**src/rtl/dmem_line_responder_pkg.sv**
```systemverilog
// Shared widths and FSM state type for the data-memory line responder.
package dmem_line_responder_pkg;

    localparam int WORD                = 32;
    localparam int CACHE_LINE_WIDTH    = 128;
    localparam int CACHE_LINE_BYTE_LOG = 4;

    typedef enum logic [2:0] {
        ST_IDLE,
        ST_RD_ISSUE,
        ST_RD_DRAIN,
        ST_WR,
        ST_RESP
    } state_e;

endpackage

```
**src/rtl/dmem_line_responder_rd_lat_pipe.sv**
```systemverilog
// Shift pipe that tags each issued RAM read with its line-word index,
// so the tag emerges exactly when the RAM returns that word.
module dmem_line_responder_rd_lat_pipe #(
    parameter int DEPTH = 1,
    parameter int IDX_W = 2
) (
    input  logic             clk,
    input  logic             rst,
    input  logic             in_valid_i,
    input  logic [IDX_W-1:0] in_idx_i,
    output logic             out_valid_o,
    output logic [IDX_W-1:0] out_idx_o
);

    genvar gi;
    generate
        for (gi = 0; gi < DEPTH; gi++) begin : g_stage
            logic             vld_in;
            logic [IDX_W-1:0] idx_in;
            logic             vld_q;
            logic [IDX_W-1:0] idx_q;

            if (gi == 0) begin : g_src
                assign vld_in = in_valid_i;
                assign idx_in = in_idx_i;
            end else begin : g_src
                assign vld_in = g_stage[gi-1].vld_q;
                assign idx_in = g_stage[gi-1].idx_q;
            end

            always_ff @(posedge clk or posedge rst) begin
                if (rst) begin
                    vld_q <= 1'b0;
                    idx_q <= '0;
                end else begin
                    vld_q <= vld_in;
                    idx_q <= idx_in;
                end
            end
        end
    endgenerate

    assign out_valid_o = g_stage[DEPTH-1].vld_q;
    assign out_idx_o   = g_stage[DEPTH-1].idx_q;

endmodule

```
**src/rtl/dmem_line_responder.sv**
```systemverilog
// Memory-side responder: line loads as LINE_WORDS back-to-back RAM reads
// assembled into one line, single-word stores, one-cycle ready pulse.
module dmem_line_responder
    import dmem_line_responder_pkg::*;
#(
    parameter int RAM_ADDR_W = 14,
    parameter int RAM_LAT    = 1,
    parameter int LINE_WORDS = 4
) (
    input  logic                        clk,
    input  logic                        rst,
    input  logic                        memory_valid,
    input  logic                        memory_for_store,
    input  logic [WORD-1:0]             load_store_addr,
    input  logic [WORD-1:0]             data_to_mem,
    output logic                        memory_ready,
    output logic [CACHE_LINE_WIDTH-1:0] data_from_mem,
    output logic                        ram_en,
    output logic                        ram_we,
    output logic [RAM_ADDR_W-1:0]       ram_addr,
    output logic [WORD-1:0]             ram_wdata,
    input  logic [WORD-1:0]             ram_rdata
);

    localparam int IDX_W = $clog2(LINE_WORDS);
    localparam int CNT_W = $clog2(LINE_WORDS + 1);

    state_e                      state_q, state_d;
    logic [IDX_W-1:0]            issue_q, issue_d;
    logic [CNT_W-1:0]            ret_q, ret_d;
    logic [RAM_ADDR_W-1:0]       waddr_q, waddr_d;
    logic [WORD-1:0]             wdata_q, wdata_d;
    logic [CACHE_LINE_WIDTH-1:0] line_q;

    logic             issue_v;
    logic             ret_valid;
    logic [IDX_W-1:0] ret_idx;

    // Byte-lane bits and address bits beyond the RAM size are ignored (wrap).
    wire unused_addr_bits = ^{load_store_addr[WORD-1:RAM_ADDR_W+2], load_store_addr[1:0]};

    dmem_line_responder_rd_lat_pipe #(
        .DEPTH (RAM_LAT),
        .IDX_W (IDX_W)
    ) u_rd_lat_pipe (
        .clk         (clk),
        .rst         (rst),
        .in_valid_i  (issue_v),
        .in_idx_i    (issue_q),
        .out_valid_o (ret_valid),
        .out_idx_o   (ret_idx)
    );

    always_ff @(posedge clk or posedge rst) begin
        if (rst) begin
            state_q <= ST_IDLE;
            issue_q <= '0;
            ret_q   <= '0;
            waddr_q <= '0;
            wdata_q <= '0;
            line_q  <= '0;
        end else begin
            state_q <= state_d;
            issue_q <= issue_d;
            ret_q   <= ret_d;
            waddr_q <= waddr_d;
            wdata_q <= wdata_d;
            if (ret_valid) begin
                line_q[ret_idx*WORD +: WORD] <= ram_rdata;
            end
        end
    end

    always_comb begin
        state_d      = state_q;
        issue_d      = issue_q;
        ret_d        = ret_q;
        waddr_d      = waddr_q;
        wdata_d      = wdata_q;
        issue_v      = 1'b0;
        memory_ready = 1'b0;
        ram_en       = 1'b0;
        ram_we       = 1'b0;
        ram_addr     = '0;
        ram_wdata    = '0;

        if (ret_valid) begin
            ret_d = ret_q + 1'b1;
        end

        unique case (state_q)
            ST_IDLE: begin
                if (memory_valid) begin
                    waddr_d = load_store_addr[RAM_ADDR_W+1:2];
                    wdata_d = data_to_mem;
                    issue_d = '0;
                    ret_d   = '0;
                    state_d = memory_for_store ? ST_WR : ST_RD_ISSUE;
                end
            end
            ST_RD_ISSUE: begin
                ram_en   = 1'b1;
                ram_addr = {waddr_q[RAM_ADDR_W-1:IDX_W], issue_q};
                issue_v  = 1'b1;
                issue_d  = issue_q + 1'b1;
                if (issue_q == IDX_W'(LINE_WORDS - 1)) begin
                    state_d = ST_RD_DRAIN;
                end
            end
            ST_RD_DRAIN: begin
                // Looking at ret_d lets a return landing this cycle finish the drain.
                if (ret_d == CNT_W'(LINE_WORDS)) begin
                    state_d = ST_RESP;
                end
            end
            ST_WR: begin
                ram_en    = 1'b1;
                ram_we    = 1'b1;
                ram_addr  = waddr_q;
                ram_wdata = wdata_q;
                state_d   = ST_RESP;
            end
            ST_RESP: begin
                memory_ready = 1'b1;
                state_d      = ST_IDLE;
            end
            default: state_d = ST_IDLE;
        endcase
    end

    assign data_from_mem = line_q;

endmodule
```
**config.mk**
```make
export PLATFORM = asap7
export DESIGN_NAME = dmem_line_responder
export DESIGN_NICKNAME = d
export VERILOG_FILES = /design/src/rtl/dmem_line_responder_pkg.sv /design/src/rtl/dmem_line_responder_rd_lat_pipe.sv /design/src/rtl/dmem_line_responder.sv
export SDC_FILE = /design/constraint.sdc
export NUM_CORES = 1
export LEC_CHECK = 0
export ABC_AREA = 1
export BUFFER_PORTS_ARGS = -buffer_cell BUFx2_ASAP7_75t_R
export CORE_MARGIN = 1
export CORE_UTILIZATION = 55
export CORNER = TC
export CTS_BUF_LIST = BUFx8_ASAP7_75t_R
export CTS_CLUSTER_SIZE = 25
export DETAILED_ROUTE_END_ITERATION = 8
export PLACE_DENSITY_LB_ADDON = 0.2
export SYNTH_ARGS = -nofsm -noshare
export SYNTH_HDL_FRONTEND = slang
export SYNTH_HIERARCHICAL = 1
export SYNTH_MINIMUM_KEEP_SIZE = 0
export SYNTH_SLANG_ARGS = --single-unit
```
**constraint.sdc**
```tcl
# times in ps, capacitances in fF
create_clock -name clk -period 766 [get_ports clk]
set_input_delay 76.6 -clock clk [delete_from_list [all_inputs] [get_ports clk]]
set_output_delay 76.6 -clock clk [all_outputs]
set_load 5 [all_outputs]
```
**asap7_excerpts/config.mk**
```make
# Some lines of asap7/config.mk
# The design's config.mk overrides what is set with ?=.
export DONT_USE_CELLS          = *x1p*_ASAP7* *xp*_ASAP7*
export DONT_USE_CELLS          += SDF* ICG*
export PLACE_DENSITY ?= 0.60
export MIN_ROUTING_LAYER       ?= M2
export MIN_CLK_ROUTING_LAYER   ?= M4
export MAX_ROUTING_LAYER       ?= M7
```
**asap7_excerpts/tech.lef**
```lef
# Some lines of asap7/lef/asap7_tech_1x_201209.lef
LAYER M2
  TYPE ROUTING ;
  DIRECTION HORIZONTAL ;
  WIDTH 0.018 ;
  PITCH 0.045 0.036 ;
END M2
LAYER M3
  TYPE ROUTING ;
  DIRECTION VERTICAL ;
  PITCH 0.036 ;
  WIDTH 0.018 ;
END M3
LAYER M4
  TYPE ROUTING ;
  DIRECTION HORIZONTAL ;
  PITCH 0.048 ;
  WIDTH 0.024 ;
END M4
LAYER M5
  TYPE ROUTING ;
  DIRECTION VERTICAL ;
  PITCH 0.048 ;
  WIDTH 0.024 ;
END M5
LAYER M6
  TYPE ROUTING ;
  DIRECTION HORIZONTAL ;
  PITCH 0.064 ;
  WIDTH 0.032 ;
END M6
LAYER M7
  TYPE ROUTING ;
  DIRECTION VERTICAL ;
  PITCH 0.064 ;
  WIDTH 0.032 ;
  TYPE ROUTING ;
  DIRECTION VERTICAL ;
END M7
# Some lines of asap7/lef/asap7sc7p5t_28_R_1x_220121a.lef
SITE asap7sc7p5t
  CLASS CORE ;
  SIZE 0.054 BY 0.270 ;
END asap7sc7p5t
```
**asap7_excerpts/setRC.tcl**
```tcl
# Some lines of asap7/setRC.tcl
# kohm/um and fF/um, for estimates until the routed wires are extracted.
set_layer_rc -layer M2 -resistance 4.62311E-02 -capacitance 1.84542E-01
set_layer_rc -layer M3 -resistance 3.63251E-02 -capacitance 1.53955E-01
set_layer_rc -layer M4 -resistance 2.03083E-02 -capacitance 1.89434E-01
set_layer_rc -layer M5 -resistance 1.93005E-02 -capacitance 1.71593E-01
set_layer_rc -layer M6 -resistance 1.18619E-02 -capacitance 1.76146E-01
set_layer_rc -layer M7 -resistance 1.25311E-02 -capacitance 1.47030E-01
set_wire_rc -signal -resistance 3.23151E-02 -capacitance 1.73323E-01
set_wire_rc -clock -resistance 5.13971E-02 -capacitance 1.44549E-01
```
**asap7_excerpts/cells.lib**
```liberty
/* Parts of the Liberty data used for synthesis and timing (excerpt, values as in the source). It
   holds, for a selection of cell families, the type with the most total area after synthesis of the
   first run. It also covers part of the worst setup path after synthesis of the first run. Some of
   that path's arcs have their delay table, in full. Further tables are examples, with their first
   few index points only. Units and nominal conditions, the same in each file, are given once.
   Everything else is left out. */
/* asap7/lib/NLDM/asap7sc7p5t_AO_RVT_TT_nldm_211120.lib.gz */
library (asap7sc7p5t_AO_RVT_TT_nldm_211120) {
  delay_model : table_lookup;
  capacitive_load_unit (1,ff);
  leakage_power_unit : "1pW";
  time_unit : "1ps";
  voltage_unit : "1V";
  input_threshold_pct_fall : 50;
  input_threshold_pct_rise : 50;
  nom_temperature : 25;
  nom_voltage : 0.7;
  output_threshold_pct_fall : 50;
  output_threshold_pct_rise : 50;
  slew_lower_threshold_pct_fall : 10;
  slew_lower_threshold_pct_rise : 10;
  slew_upper_threshold_pct_fall : 90;
  slew_upper_threshold_pct_rise : 90;
  operating_conditions (PVT_0P7V_25C) {
    process : 1;
    temperature : 25;
    voltage : 0.7;
  }
  cell (AO21x1_ASAP7_75t_R) {
    area : 0.08748;
    leakage_power () {
      value : 121.333;
    }
    pin (Y) {
      direction : output;
      function : "(A1 * A2) + (B)";
      max_capacitance : 46.08;
    }
    pin (A1) {
      direction : input;
      capacitance : 0.556025;
      rise_capacitance : 0.556025;
      fall_capacitance : 0.547479;
    }
    pin (A2) {
      direction : input;
      capacitance : 0.57002;
      rise_capacitance : 0.57002;
      fall_capacitance : 0.56961;
    }
    pin (B) {
      direction : input;
      capacitance : 0.570737;
      rise_capacitance : 0.56451;
      fall_capacitance : 0.570737;
    }
  }
}
/* asap7/lib/NLDM/asap7sc7p5t_INVBUF_RVT_TT_nldm_220122.lib.gz */
library (asap7sc7p5t_INVBUF_RVT_TT_nldm_211120) {
  lu_table_template (delay_template_7x7_x1) {
    variable_1 : input_net_transition;
    variable_2 : total_output_net_capacitance;
  }
  cell (INVx2_ASAP7_75t_R) {
    area : 0.05832;
    pin (Y) {
      direction : output;
      function : "!A";
      max_capacitance : 92.16;
      timing () {
        related_pin : "A";
        timing_sense : negative_unate;
        timing_type : combinational;
        cell_rise (delay_template_7x7_x1) {
          index_1 ("5, 10, 20, 40, 80, 160, 320");
          index_2 ("1.44, 2.88, 5.76, 11.52, 23.04, 46.08, 92.16");
          values ( \
            "6.49347, 9.41474, 15.2047, 26.5584, 49.3146, 94.8683, 185.85", \
            "8.27935, 11.1874, 16.9408, 28.3718, 51.0889, 96.5722, 187.521", \
            "11.0707, 14.8192, 20.7805, 32.1129, 54.7735, 100.292, 191.147", \
            "14.8689, 20.0835, 27.8112, 39.6002, 62.1793, 107.58, 198.812", \
            "20.0249, 27.2426, 38.1003, 53.869, 77.4781, 122.866, 213.88", \
            "27.0267, 36.9854, 52.263, 74.0819, 105.708, 153.744, 243.782", \
            "36.7686, 50.5268, 71.2707, 101.886, 145.512, 209.626, 305.512" \
          );
        }
      }
    }
    pin (A) {
      direction : input;
      capacitance : 1.19281;
      rise_capacitance : 1.19281;
      fall_capacitance : 1.19161;
    }
  }
}
/* asap7/lib/NLDM/asap7sc7p5t_SEQ_RVT_TT_nldm_220123.lib */
library (asap7sc7p5t_SEQ_RVT_TT_nldm_220123) {
  lu_table_template (delay_template_7x7) {
    variable_1 : input_net_transition;
    variable_2 : total_output_net_capacitance;
  }
  power_lut_template (passive_power_template_7x1) {
    variable_1 : input_transition_time;
  }
  cell (DFFASRHQNx1_ASAP7_75t_R) {
    area : 0.37908;
    leakage_power () {
      value : 288.555;
    }
    pin (QN) {
      direction : output;
      function : "IQN";
      max_capacitance : 46.08;
      timing () {
        related_pin : "CLK";
        timing_sense : non_unate;
        timing_type : rising_edge;
        cell_fall (delay_template_7x7) {
          index_1 ("5, 10, 20, 40, 80, 160, 320");
          index_2 ("0.72, 1.44, 2.88, 5.76, 11.52, 23.04, 46.08");
          values ( \
            "52.3163, 58.133, 67.2161, 80.6453, 102.26, 141.037, 216.121", \
            "54.0278, 59.8579, 68.9454, 82.3745, 103.994, 142.767, 217.848", \
            "57.3852, 63.2169, 72.3062, 85.7377, 107.359, 146.133, 221.215", \
            "63.0432, 68.8819, 77.9739, 91.4094, 113.046, 151.79, 226.828", \
            "71.2421, 77.1001, 86.1947, 99.6339, 121.274, 160.028, 235.072", \
            "82.509, 88.3227, 97.4044, 110.844, 132.466, 171.227, 246.26", \
            "97.6352, 103.419, 112.47, 125.896, 147.549, 186.348, 261.403" \
          );
        }
      }
    }
    pin (CLK) {
      direction : input;
      capacitance : 0.462899;
      rise_capacitance : 0.462899;
      fall_capacitance : 0.461096;
      internal_power () {
        when : "(!D * !RESETN * !SETN * !QN)";
        rise_power (passive_power_template_7x1) {
          index_1 ("5, 10");
          values ( \
            "0.267014, 0.264108" \
          );
        }
      }
    }
    pin (D) {
      direction : input;
      capacitance : 0.561679;
      rise_capacitance : 0.561679;
      fall_capacitance : 0.558755;
    }
    pin (RESETN) {
      direction : input;
      capacitance : 0.73979;
      rise_capacitance : 0.73979;
      fall_capacitance : 0.737324;
    }
    pin (SETN) {
      direction : input;
      capacitance : 1.07945;
      rise_capacitance : 1.07724;
      fall_capacitance : 1.07945;
    }
    ff (IQN,IQNN) {
      clear : "!SETN";
      clocked_on : "CLK";
      next_state : "!D";
      preset : "!RESETN";
    }
  }
}
/* asap7/lib/NLDM/asap7sc7p5t_SIMPLE_RVT_TT_nldm_211120.lib.gz */
library (asap7sc7p5t_SIMPLE_RVT_TT_nldm_211120) {
  cell (NOR2x1_ASAP7_75t_R) {
    area : 0.08748;
    leakage_power () {
      value : 82.0628;
    }
    pin (Y) {
      direction : output;
      function : "(!A * !B)";
      max_capacitance : 46.08;
    }
    pin (A) {
      direction : input;
      capacitance : 1.00136;
      rise_capacitance : 0.963743;
      fall_capacitance : 1.00136;
    }
    pin (B) {
      direction : input;
      capacitance : 1.01718;
      rise_capacitance : 1.01718;
      fall_capacitance : 1.01471;
    }
  }
}
```
### The excerpt's cells in the synthesized netlist of the first run

Instances and area
* DFFASRHQNx1: count 185, total area 70.130 um^2
* NOR2x1: count 195, total area 17.059 um^2
* AO21x1: count 149, total area 13.035 um^2
* INVx2: count 3, total area 0.175 um^2
* other types (26): count 321, total area 22.060 um^2
* all cells: count 853, total area 122.457 um^2

### Worst setup path after synthesis of the first run, arc by arc

OpenSTA, ideal clock, no wires.

* kind: register to output
* clock arrival at the launching flip-flop: 0.0 ps

Arc by arc
* DFFASRHQNx1: timing arc CLK->QN, transitions rise->fall, input slew 0.0 ps, load capacitance 4.81 fF, cell delay 74.5 ps
* INVx2: timing arc A->Y, transitions fall->rise, input slew 50.4 ps, load capacitance 2.13 fF, cell delay 18.9 ps
* OR2x2: timing arc B->Y, transitions rise->rise, input slew 21.6 ps, load capacitance 4.25 fF, cell delay 29.6 ps
* NOR2x2: timing arc B->Y, transitions rise->fall, input slew 23.4 ps, load capacitance 6.98 fF, cell delay 23.1 ps
* INVx2: timing arc A->Y, transitions fall->rise, input slew 39.5 ps, load capacitance 5.05 fF, cell delay 25.7 ps
* BUFx4f: timing arc A->Y, transitions rise->rise, input slew 30.6 ps, load capacitance 10.17 fF, cell delay 32.1 ps
* NOR2x1: timing arc B->Y, transitions rise->fall, input slew 26.6 ps, load capacitance 5.00 fF, cell delay 29.1 ps

* arrival time: 233.1 ps
* required time: 689.4 ps
* slack: 456.3 ps

==> impl_results.md, run 1 <==
- Status: finished, final reports clean
- Sinks on the clock net: 185
- CTS tree: built
- Number of pins exceeding their max-slew limit in the final report: 0
- Die area: 286 sq um
- Clock-pin transition on the worst setup and hold timing paths: 21 ps
- Number of distinct library cells after synthesis: 30
- DIE HEIGHT: 16.9 um
- Number of nets in the layout: 1374
- Total length of routed M3 wires: 1140 um
- Post-synthesis to final-layout area growth: 25.5%
- Final hold violations: 0
- Average wire per cell in the routed design: 1.77 um
- Clock tree root buffer cell: BUFx8_ASAP7_75t_R
- Worst Tran Pin Value: 258 ps
- HPWL after detailed placement: 1790 um
- Setup Total Neg Slack: 0 ps
- Internal power: 0.848 mW
- Clock latency of the later-clocked register in the worst-skew pair: 65 ps
- Slowest CP cell: DFFASRHQNx1_ASAP7_75t_R
- Number of maximum-capacitance violations: 0
- Cell family with the largest share of critical-path delay: buffers and inverters
- Critical path capture point type: output port
- Commonest cells after routing, fill and taps aside: BUFx2_ASAP7_75t_R (258), NOR2x1_ASAP7_75t_R (195), INVx1_ASAP7_75t_R (185), DFFASRHQNx1_ASAP7_75t_R (185), TIEHIx1_ASAP7_75t_R (185)
- Cell area after synthesis: 122 sq um
- Worst-path maximum fanout: 32
- Worst rel slew slack: 19.2%
- Number of buffers added to fix hold violations after cts: 0
- Leakage dissipation: 97.8 nW
- Post-Syn Instances: 853
- Aggregate global routing overflow: 0
- Synth area leader: DFFASRHQNx1_ASAP7_75t_R
- Via density per instance: 6.11
- Worst path max stage delay: 108 ps
- Fin crit period: 484 ps
- Highest ir drop seen on vdd: 2.83 mV
- Maximum level of the CTS H-tree: 4
- Worst EP required: 689 ps
- Count of buffer and inverter cells on the critical path: 3
- Largest clock skew in the final design: 4.80 ps
- Wl on M2: 857 um
- Gr usage total: 10.6%
- Pin count of the biggest net entering global routing: 117
- First-pass GRT wire length: 3940 um
- Post-route worst hold slack: 13.8 ps
- Post-CTS setup buffers: 0
- Buffers from clock root to sink, at most: 2
- Fraction of final layout cells sized beyond drive strength 1: 26.5%
- Worst-path cell chain: INVx2 > OR2x2 > NOR2x2 > INVx2 > NOR2x1 > BUFx2
- Switching power of the nets: 0.638 mW
- CORE AREA: 217 sq um
- Antenna fix cells: 0
- M4 routed wirelength: 327 um
- Setup-violating endpoint count in the final report: 0
- Detailed-routing iteration count for the pre-antenna-repair pass: 4
- I/O pin cnt: 277
- Clock power share: 13.9%
- Detailed Route Iter0 Violations: 334
- Die width: 16.9 um
- Part of the total power dissipated in combinational logic: 48.5%
- Warnings, synthesis: 33
- Total power divided by cell area: 9670 mW/mm^2
- Sequential-to-total area share from yosys stat: 57.3%
- RSZ-0062 raised after global routing: false
- Residual DRC: 0
- Number of global-route vias before repair: 8066
- Number of buffers added by the clock tree synthesis step: 17
- Commonest non-fill, non-tap cell in the layout: BUFx2_ASAP7_75t_R
- Critical path start-end classification: reg -> out
- Total wire length after detailed routing: 2470 um
- Count of instances resized after the clock tree is built: 0
- Worst hold-check path type: in -> async
- Number of synthesized register bits: 185
- Initial standard-cell utilization of the core: 56.6%
- Share of total power in sequential cells: 37.6%
- Cells taking the most area after synthesis: DFFASRHQNx1_ASAP7_75t_R (57%), NOR2x1_ASAP7_75t_R (14%), AO21x1_ASAP7_75t_R (11%), INVx1_ASAP7_75t_R (6.6%), AO21x2_ASAP7_75t_R (2.3%)
- Final antenna-violating net count: 0
- Number of rows created at floorplan: 54
- Fmax achieved: 2060 MHz
- Average instance area after synthesis: 0.144 sq um
- Port Buffer Count: 258
- Sort of element at the start of the critical path: flip-flop
- Count of vias placed by the detailed router: 8515
- Final Wtd Congestion: 0.551
- Switching share of power: 42.9%
- Arrival time at the worst endpoint: 408 ps
- Most common cell on crit path: INVx2_ASAP7_75t_R
- Fraction of the cycle the final worst path needs: 63.2%
- Area fraction of the dominant cell type after synthesis: 57.3%
per-stage QoR:
step	utilization [%]	power [mW]	cells	area, sq um	worst slack [ps]
finish	71.0	1.49	1394	154	282
global route	71.0	1.54	1394	154	265
CTS	71.0	1.49	1394	154	283
detailed placement	68.4	1.29	1363	148	357
global placement	68.4	1.28	1363	148	358
floorplan	-	1.13	1036	130	192
cell usage after synthesis:
cell type and number:
AND2x2_ASAP7_75t_R 3, AND3x1_ASAP7_75t_R 31, AND3x4_ASAP7_75t_R 1, AO21x1_ASAP7_75t_R 149
AO21x2_ASAP7_75t_R 28, AO32x1_ASAP7_75t_R 2, AOI21x1_ASAP7_75t_R 2, BUFx12f_ASAP7_75t_R 3
BUFx2_ASAP7_75t_R 11, BUFx3_ASAP7_75t_R 18, BUFx4f_ASAP7_75t_R 5, BUFx6f_ASAP7_75t_R 7
DFFASRHQNx1_ASAP7_75t_R 185, INVx1_ASAP7_75t_R 186, INVx2_ASAP7_75t_R 3, INVx3_ASAP7_75t_R 4
INVx8_ASAP7_75t_R 1, NAND2x1_ASAP7_75t_R 1, NAND2x2_ASAP7_75t_R 1, NAND3x1_ASAP7_75t_R 1
NOR2x1_ASAP7_75t_R 195, NOR2x2_ASAP7_75t_R 1, NOR3x1_ASAP7_75t_R 2, OA21x2_ASAP7_75t_R 1
OAI21x1_ASAP7_75t_R 5, OR2x2_ASAP7_75t_R 1, OR3x1_ASAP7_75t_R 2, TIEHIx1_ASAP7_75t_R 2
XNOR2x2_ASAP7_75t_R 1, XOR2x2_ASAP7_75t_R 1
per-layer routing:
layer,vias to the layer above,share of wire [%],global-route usage (%)
M5,0,5.8,3.73
M6,0,0,0
M2,4519,35,24.1
M3,632,46,20.1
M1,3214,-,-
M4,150,13,4.70
M7,-,0,0
final timing paths:
kind / startpoint / endpoint / slack [ps] / cells past startpoint
max: state_q[2]$_DFFE_PP0P_ / ram_wdata[8] / 282 / 6
min in group clk: data_to_mem[1] / wdata_q[1]$_DFFE_PP0P_ / 29 / 2
max in group asynchronous: rst / data_from_mem[100]$_DFFE_PP0P_ / 534 / 3
min: rst / u_rd_lat_pipe/out_idx_o[1]$_DFF_PP0_ / 14 / 2
max reg2reg: u_rd_lat_pipe/out_valid_o$_DFF_PP0_ / data_from_mem[42]$_DFFE_PP0P_ / 386 / 6
min reg2reg: issue_q[1]$_DFFE_PP0P_ / issue_q[1]$_DFFE_PP0P_ / 67 / 1
cell type report:
type	instances	area, sq um
tie cells	185	8.09
clock inverters	12	2.19
well taps	108	3.15
multi-input cells	428	38.7
flip-flops and latches	185	70.1
fillers	1213	62.8
inverters	194	8.79
repair buffers	263	19.3
clock buffers	19	3.32
registers in the layout (all words and copies together), names as in the netlist:
name and cells:
waddr_q 14, data_from_mem 128, state_q 3, wdata_q 32, u_rd_lat_pipe/out_valid_o 1, ret_q 3
issue_q 2, u_rd_lat_pipe/out_idx_o 2
power by group through the flow:
stage | logic, mW | registers [mW] | clock network, mW
2_1_floorplan | 0.571 | 0.557 | 0
3_3_place_gp | 0.715 | 0.564 | 0
3_5_place_dp | 0.722 | 0.566 | 0
4_1_cts | 0.725 | 0.559 | 0.208
5_1_grt | 0.751 | 0.567 | 0.217
6_report | 0.720 | 0.559 | 0.206
worst reg2reg max path, delay by kind of cell, from the launching register on:
family          cells  stage delay [ps]
compound gates      1               21
simple gates        2              146
buf+inv             3              128
flops               1               66
logic make-up (layout without fill, tap and decap cells):
group	count (synthesis)	after routing	synth area share (%)
flip-flops	185	185	57.3
AO/OA/AOI/OAI	187	187	13.9
buffers and inverters	238	488	11.0
other	2	185	0.0714
AND/OR/NAND/NOR	239	239	17.4
XOR/XNOR	2	2	0.262
(Power assumes the default switching activity.)
==> run 2, diff against run 1 <==
--- a/config.mk
+++ b/config.mk
@@ -8,7 +8,7 @@
 export ABC_AREA = 1
 export BUFFER_PORTS_ARGS = -buffer_cell BUFx2_ASAP7_75t_R
 export CORE_MARGIN = 1
-export CORE_UTILIZATION = 55
+export CORE_UTILIZATION = 49
 export CORNER = TC
 export CTS_BUF_LIST = BUFx8_ASAP7_75t_R
 export CTS_CLUSTER_SIZE = 25
==> constraint.sdc (replaced) <==
# times in ps, capacitances in fF
create_clock -name clk -period 420 [get_ports clk]
set_input_delay 42 -clock clk [delete_from_list [all_inputs] [get_ports clk]]
set_output_delay 42 -clock clk [all_outputs]
set_load 5 [all_outputs]
==> impl_results.md, run 2 (synthesis results as in run 1) <==
- Status: finished, final reports clean (unchanged)
- Number of filler cells placed in the layout: 1371 (was 1213)
- Setup Total Neg Slack: 0 ps (unchanged)
- HPWL after detailed placement: 1820 um (was 1790 um)
- Commonest non-fill, non-tap cell in the layout: BUFx2_ASAP7_75t_R (unchanged)
- Number of pins exceeding their max-slew limit in the final report: 0 (unchanged)
- Via density per instance: 6.04 (was 6.11)
- Final antenna-violating net count: 0 (unchanged)
- Aggregate global routing overflow: 0 (unchanged)
- DP Area: 149 sq um (was 148 sq um)
- Number of maximum-capacitance violations: 0 (unchanged)
- Worst EP required: 378 ps (was 689 ps)
- Critical path start-end classification: reg -> out (unchanged)
- Switching share of power: 43.0% (was 42.9%)
- Number of buffers added by the clock tree synthesis step: 17 (unchanged)
- Sinks on the clock net: 185 (unchanged)
- Clock-pin transition on the worst setup and hold timing paths: 23 ps (was 21 ps)
- Average wire per cell in the routed design: 1.73 um (was 1.77 um)
- Final hold violations: 0 (unchanged)
- Post-synthesis to final-layout area growth: 29.8% (was 25.5%)
- Largest clock skew in the final design: 6.41 ps (was 4.80 ps)
- Final std cell area, no fill: 159 sq um (was 154 sq um)
- Total wire length after detailed routing: 2550 um (was 2470 um)
- Arrival time at the worst endpoint: 355 ps (was 408 ps)
- Commonest cells after routing, fill and taps aside: BUFx2_ASAP7_75t_R (325), NOR2x1_ASAP7_75t_R (195), INVx1_ASAP7_75t_R (188), DFFASRHQNx1_ASAP7_75t_R (185), TIEHIx1_ASAP7_75t_R (185) (was BUFx2_ASAP7_75t_R (258), NOR2x1_ASAP7_75t_R (195), INVx1_ASAP7_75t_R (185), DFFASRHQNx1_ASAP7_75t_R (185), TIEHIx1_ASAP7_75t_R (185))
- Worst rel slew slack: 33.7% (was 19.2%)
- CTS tree: built (unchanged)
- Number of rows created at floorplan: 58 (was 54)
- Share of total power in sequential cells: 37.4% (was 37.6%)
- RSZ-0062 raised after global routing: false (unchanged)
- Clock latency of the later-clocked register in the worst-skew pair: 67 ps (was 65 ps)
- Gr usage total: 9.80% (was 10.6%)
- Switching power of the nets: 1.16 mW (was 0.638 mW)
- Max reg flops: 128 (unchanged)
- Worst Tran Pin Value: 212 ps (was 258 ps)
- Worst hold-check path type: in -> reg (was in -> async)
- Buffers from clock root to sink, at most: 2 (unchanged)
- Maximum level of the CTS H-tree: 4 (unchanged)
- Leakage dissipation: 104 nW (was 97.8 nW)
- Part of the total power dissipated in combinational logic: 49.2% (was 48.5%)
- Initial standard-cell utilization of the core: 49.6% (was 56.6%)
- Total power divided by cell area: 17000 mW/mm^2 (was 9670 mW/mm^2)
- Count of vias placed by the detailed router: 8914 (was 8515)
- Fin crit period: 397 ps
- Number of global-route vias before repair: 8119 (was 8066)
- Slowest CP cell: DFFASRHQNx1_ASAP7_75t_R (unchanged)
- Clock tree root buffer cell: BUFx8_ASAP7_75t_R (unchanged)
- Number of nets in the layout: 1448 (was 1374)
- Highest ir drop seen on vdd: 7.03 mV (was 2.83 mV)
- Setup-violating endpoint count in the final report: 0 (unchanged)
- Pin count of the biggest net entering global routing: 100 (was 117)
- Placed cell count: 1378 (was 1363)
- Most common cell on crit path: INVx2_ASAP7_75t_R (unchanged)
- Number of cells in the finished layout apart from fillers: 1477 (was 1394)
- Residual DRC: 0 (unchanged)
- Port Buffer Count: 258 (unchanged)
- Fmax achieved: 2520 MHz
- Die width: 17.8 um (was 16.9 um)
- DIE HEIGHT: 17.8 um (was 16.9 um)
- Final core utilization: 64.4% (was 71.0%)
- Clock power share: 13.4% (was 13.9%)
- Die area: 317 sq um (was 286 sq um)
- Overall power after layout: 2.71 mW (was 1.49 mW)
- Detailed-routing iteration count for the pre-antenna-repair pass: 3 (was 4)
- Critical path capture point type: output port (unchanged)
- Worst-path maximum fanout: 32 (unchanged)
- Fraction of final layout cells sized beyond drive strength 1: 30.3% (was 26.5%)
- Worst-path cell chain: BUFx3 > INVx2 > OR2x2 > NOR2x2 > INVx2 > BUFx6f > NOR2x1 > BUFx2 (was INVx2 > OR2x2 > NOR2x2 > INVx2 > NOR2x1 > BUFx2)
- First-pass GRT wire length: 4080 um (was 3940 um)
- Sort of element at the start of the critical path: flip-flop (unchanged)
- Detailed Route Iter0 Violations: 258 (was 334)
- Internal power: 1.54 mW (was 0.848 mW)
- Worst path max stage delay: 66 ps (was 108 ps)
- Fraction of the cycle the final worst path needs: 94.5%
- Final Wtd Congestion: 0.577 (was 0.551)
- I/O pin cnt: 277 (unchanged)
- Count of instances resized after the clock tree is built: 0 (unchanged)
- CORE AREA: 247 sq um (was 217 sq um)
- Antenna fix cells: 0 (unchanged)
[run 2: repair_timing]
action                                 CTS  global route
hold buffers                            67             0
setup buffers                            0             0
endpoints found under the hold margin   95             0
[run 2: area by class of cell]
type | instances | area [sq um] | share of cell area, %
multi-input cells | 428 | 38.7 | 24.4
clock buffers | 17 | 2.97 | 1.87
clock inverters | 15 | 1.91 | 1.20
inverters | 194 | 8.81 | 5.54
flip-flops and latches | 185 | 70.1 | 44.1
well taps | 116 | 3.38 | 2.13
repair buffers | 337 | 25.0 | 15.7
tie cells | 185 | 8.09 | 5.09
[run 2: final timing paths]
| kind | startpoint | to | slack [ps] | cells past startpoint |
|---|---|---|---|---|
| worst max-delay path | state_q[2]$_DFFE_PP0P_ | ram_wdata[10] | 23 | 8 |
| worst min-delay path | load_store_addr[11] | waddr_q[9]$_DFFE_PP0P_ | 3 | 3 |
| worst max register to register | state_q[0]$_DFFE_PP0P_ | wdata_q[13]$_DFFE_PP0P_ | 79 | 5 |
| worst min register to register | issue_q[1]$_DFFE_PP0P_ | issue_q[1]$_DFFE_PP0P_ | 66 | 1 |
| max in group asynchronous | rst | data_from_mem[39]$_DFFE_PP0P_ | 266 | 4 |
| min in group asynchronous | rst | u_rd_lat_pipe/out_idx_o[1]$_DFF_PP0_ | 14 | 4 |
[run 2: metal layers]
layer	GRT usage, %	vias up	wire (um)
M1	-	3363	-
M2	23.7	4781	966
M3	17.9	630	1170
M4	4.36	140	313
M5	2.92	0	99
M6	0	0	0
M7	0	-	0
[run 2: critical path: cells and delay by family, from the launching register on]
kind	cells	cell delay (ps)
simple gates	3	68
flops	1	66
buf+inv	5	132
[run 2: power by group through the flow]
stage,registers (mW),logic [mW],clock network [mW]
final,1.01,1.33,0.363
after detailed placement,1.03,1.32,0
after CTS,1.01,1.34,0.368
after floorplan,1.01,1.04,0
after global routing,1.03,1.39,0.382
after global placement,1.02,1.31,0
[run 2: stage by stage]
step	setup WS [ps]	hold WS [ps]
after floorplan	138	24.3
after global placement	106	50.4
after detailed placement	103	50.7
after CTS	32.5	3.44
after global routing	11.0	1.49
final	23.1	3.49
==> run 3, diff against run 2 <==
--- a/config.mk
+++ b/config.mk
@@ -8,12 +8,12 @@
 export ABC_AREA = 1
 export BUFFER_PORTS_ARGS = -buffer_cell BUFx2_ASAP7_75t_R
 export CORE_MARGIN = 1
-export CORE_UTILIZATION = 49
+export CORE_UTILIZATION = 48
 export CORNER = TC
-export CTS_BUF_LIST = BUFx8_ASAP7_75t_R
 export CTS_CLUSTER_SIZE = 25
 export DETAILED_ROUTE_END_ITERATION = 8
 export PLACE_DENSITY_LB_ADDON = 0.2
+export RECOVER_POWER = 50
 export SYNTH_ARGS = -nofsm -noshare
 export SYNTH_HDL_FRONTEND = slang
 export SYNTH_HIERARCHICAL = 1
==> impl_results.md, run 3 (synthesis results as in run 1) <==
- CTS tree: built (unchanged)
- Sort of element at the start of the critical path: flip-flop (unchanged)
- Max reg flops: 128 (unchanged)
- I/O pin cnt: 277 (unchanged)
- Detailed Route Iter0 Violations: 238 (was 258)
- Worst setup startpoint: state_q[2]$_DFFE_PP0P_ (unchanged)
- Clock-pin transition on the worst setup and hold timing paths: 21 ps (was 23 ps)
- Largest clock skew in the final design: 6.14 ps (was 6.41 ps)
- Final std cell area, no fill: 166 sq um (was 159 sq um)
- Count of buffer and inverter cells on the critical path: 4 (was 5)
- Highest ir drop seen on vdd: 6.86 mV (was 7.03 mV)
- Initial standard-cell utilization of the core: 49.1% (was 49.6%)
- Residual DRC: 0 (unchanged)
- Antenna fix cells: 0 (unchanged)
- Post-CTS setup buffers: 0 (unchanged)
- Detailed-routing iteration count for the pre-antenna-repair pass: 4 (was 3)
- Worst hold-check path type: in -> reg (unchanged)
- Fmax achieved: 2550 MHz (was 2520 MHz)
- Worst rel slew slack: -31.9% (was 33.7%)
- CORE AREA: 249 sq um (was 247 sq um)
- RSZ-0062 raised after global routing: false (unchanged)
- Post-synthesis to final-layout area growth: 36.0% (was 29.8%)
- Violations in the final reports: slew limit
- Gr usage total: 10.2% (was 9.80%)
- First-pass GRT wire length: 4310 um (was 4080 um)
- Final hold violations: 0 (unchanged)
- Worst hold start: load_store_addr[6] (was load_store_addr[11])
- Worst-path cell chain: INVx2 > OR2x2 > NOR2x2 > INVx3 > BUFx6f > NOR2x1 > BUFx2 (was BUFx3 > INVx2 > OR2x2 > NOR2x2 > INVx2 > BUFx6f > NOR2x1 > BUFx2)
- Status: finished, violations left (was finished, final reports clean)
- Die width: 18.0 um (was 17.8 um)
- Port Buffer Count: 258 (unchanged)
- Number of buffers added by the clock tree synthesis step: 17 (unchanged)
- Number of global-route vias before repair: 8679 (was 8119)
- Fraction of the cycle the final worst path needs: 93.5% (was 94.5%)
- Count of vias placed by the detailed router: 9243 (was 8914)
- DP Area: 149 sq um (about the same)
- Clock tree root buffer cell: BUFx4_ASAP7_75t_R (was BUFx8_ASAP7_75t_R)
- Number of maximum-capacitance violations: 0 (unchanged)
- Fraction of final layout cells sized beyond drive strength 1: 34.8% (was 30.3%)
- Critical path capture point type: output port (unchanged)
- Worst Tran Pin Value: 422 ps (was 212 ps)
- Fin crit period: 393 ps (was 397 ps)
- Maximum level of the CTS H-tree: 4 (unchanged)
- Worst R2R Start: state_q[2]$_DFFE_PP0P_ (was state_q[0]$_DFFE_PP0P_)
- DIE HEIGHT: 18.0 um (was 17.8 um)
- Cell family with the largest share of critical-path delay: buffers and inverters (unchanged)
- Final core utilization: 66.7% (was 64.4%)
- Leakage dissipation: 111 nW (was 104 nW)
- Setup-violating endpoint count in the final report: 0 (unchanged)
- Clock latency of the later-clocked register in the worst-skew pair: 86 ps (was 67 ps)
- Number of nets in the layout: 1540 (was 1448)
- Setup Total Neg Slack: 0 ps (unchanged)
- Average wire per cell in the routed design: 1.72 um (was 1.73 um)
- Number of filler cells placed in the layout: 1365 (was 1371)
- Commonest non-fill, non-tap cell in the layout: BUFx2_ASAP7_75t_R (unchanged)
- Pin count of the biggest net entering global routing: 96 (was 100)
- Slowest CP cell: DFFASRHQNx1_ASAP7_75t_R (unchanged)
- Arrival time at the worst endpoint: 351 ps (was 355 ps)
- Commonest cells after routing, fill and taps aside: BUFx2_ASAP7_75t_R (422), NOR2x1_ASAP7_75t_R (195), INVx1_ASAP7_75t_R (187), DFFASRHQNx1_ASAP7_75t_R (185), TIEHIx1_ASAP7_75t_R (185) (was BUFx2_ASAP7_75t_R (325), NOR2x1_ASAP7_75t_R (195), INVx1_ASAP7_75t_R (188), DFFASRHQNx1_ASAP7_75t_R (185), TIEHIx1_ASAP7_75t_R (185))
- Number of rows created at floorplan: 58 (unchanged)
- Overall power after layout: 2.78 mW (was 2.71 mW)
- Aggregate global routing overflow: 0 (unchanged)
- Total wire length after detailed routing: 2690 um (was 2550 um)
- Buffers from clock root to sink, at most: 2 (unchanged)
- Final Wtd Congestion: 0.559 (was 0.577)
- Via density per instance: 5.89 (was 6.04)
- Sinks on the clock net: 185 (unchanged)
- Total power divided by cell area: 16700 mW/mm^2 (was 17000 mW/mm^2)
- Number of pins exceeding their max-slew limit in the final report: 96 (was 0)
- Die area: 323 sq um (was 317 sq um)
- Worst EP required: 378 ps (about the same)
- Worst-path maximum fanout: 19 (was 32)
- Final antenna-violating net count: 0 (unchanged)
- HPWL after detailed placement: 1840 um (was 1820 um)
- Critical path start-end classification: reg -> out (unchanged)
- Worst path max stage delay: 67 ps (was 66 ps)
-- run 3: cell types whose count changed in the layout (fill, tap and decap cells not counted), sizes merged --
cell | previous run | this run
INV | 207 | 202
BUF | 354 | 449
CKINVDC | 2 | 4
-- run 3: worst min-delay path, stage by stage --
cell and delay [ps]:
BUFx2_ASAP7_75t_R 15, BUFx2_ASAP7_75t_R 17, AND3x1_ASAP7_75t_R 15, AO21x1_ASAP7_75t_R 18
-- run 3: worst paths after layout --
path / endpoint / slack [ps] / cells after the start
setup / recovery: ram_wdata[8] / 27 / 7
hold / removal: waddr_q[4]$_DFFE_PP0P_ / 4 / 4
setup reg to reg: wdata_q[4]$_DFFE_PP0P_ / 83 / 6
hold reg to reg: issue_q[1]$_DFFE_PP0P_ / 66 / 1
max in group asynchronous: data_from_mem[42]$_DFFE_PP0P_ / 116 / 4
min in group asynchronous: u_rd_lat_pipe/out_idx_o[0]$_DFF_PP0_ / 7 / 5
-- run 3: final cells by class --
| cell class | instances | area (sq um) | area share, % |
|---|---|---|---|
| timing repair buffer | 429 | 31.4 | 18.9 |
| inverter | 194 | 8.73 | 5.25 |
| clock inverter | 12 | 2.19 | 1.31 |
| sequential | 185 | 70.1 | 42.1 |
| multi-input combinational | 428 | 38.7 | 23.3 |
| tie | 185 | 8.09 | 4.86 |
| clock buffer | 20 | 3.79 | 2.28 |
| tap | 116 | 3.38 | 2.03 |
-- run 3: stage by stage --
step	hold WS, ps	std cells	worst slack (ps)
2_1_floorplan	24.3	1036	138
3_3_place_gp	50.4	1379	104
3_5_place_dp	51.0	1379	101
4_1_cts	0.537	1558	10.6
5_1_grt	0.0597	1569	12.5
6_report	4.19	1569	27.1
-- run 3: what timing repair did --
action | CTS | global route
setup endpoints to repair | 0 | 14
hold endpoints to repair | 140 | 11
hold buffers | 147 | 11
gates resized for setup | 0 | 1
-- run 3: report_power, final --
group / internal (mW) / switching, mW / total, mW
combinational: 0.528 / 0.820 / 1.35
clock: 0.204 / 0.215 / 0.420
sequential: 0.867 / 0.147 / 1.01
-- run 3: layer usage --
metal  vias to the layer above  wire length (um)  GRT usage (%)
M7                           -                 0              0
M6                           0                 0              0
M5                           0               111           2.81
M4                         140               358           5.02
M3                         652              1260           19.6
M2                        4904               964           23.2
M1                        3547                 -              -
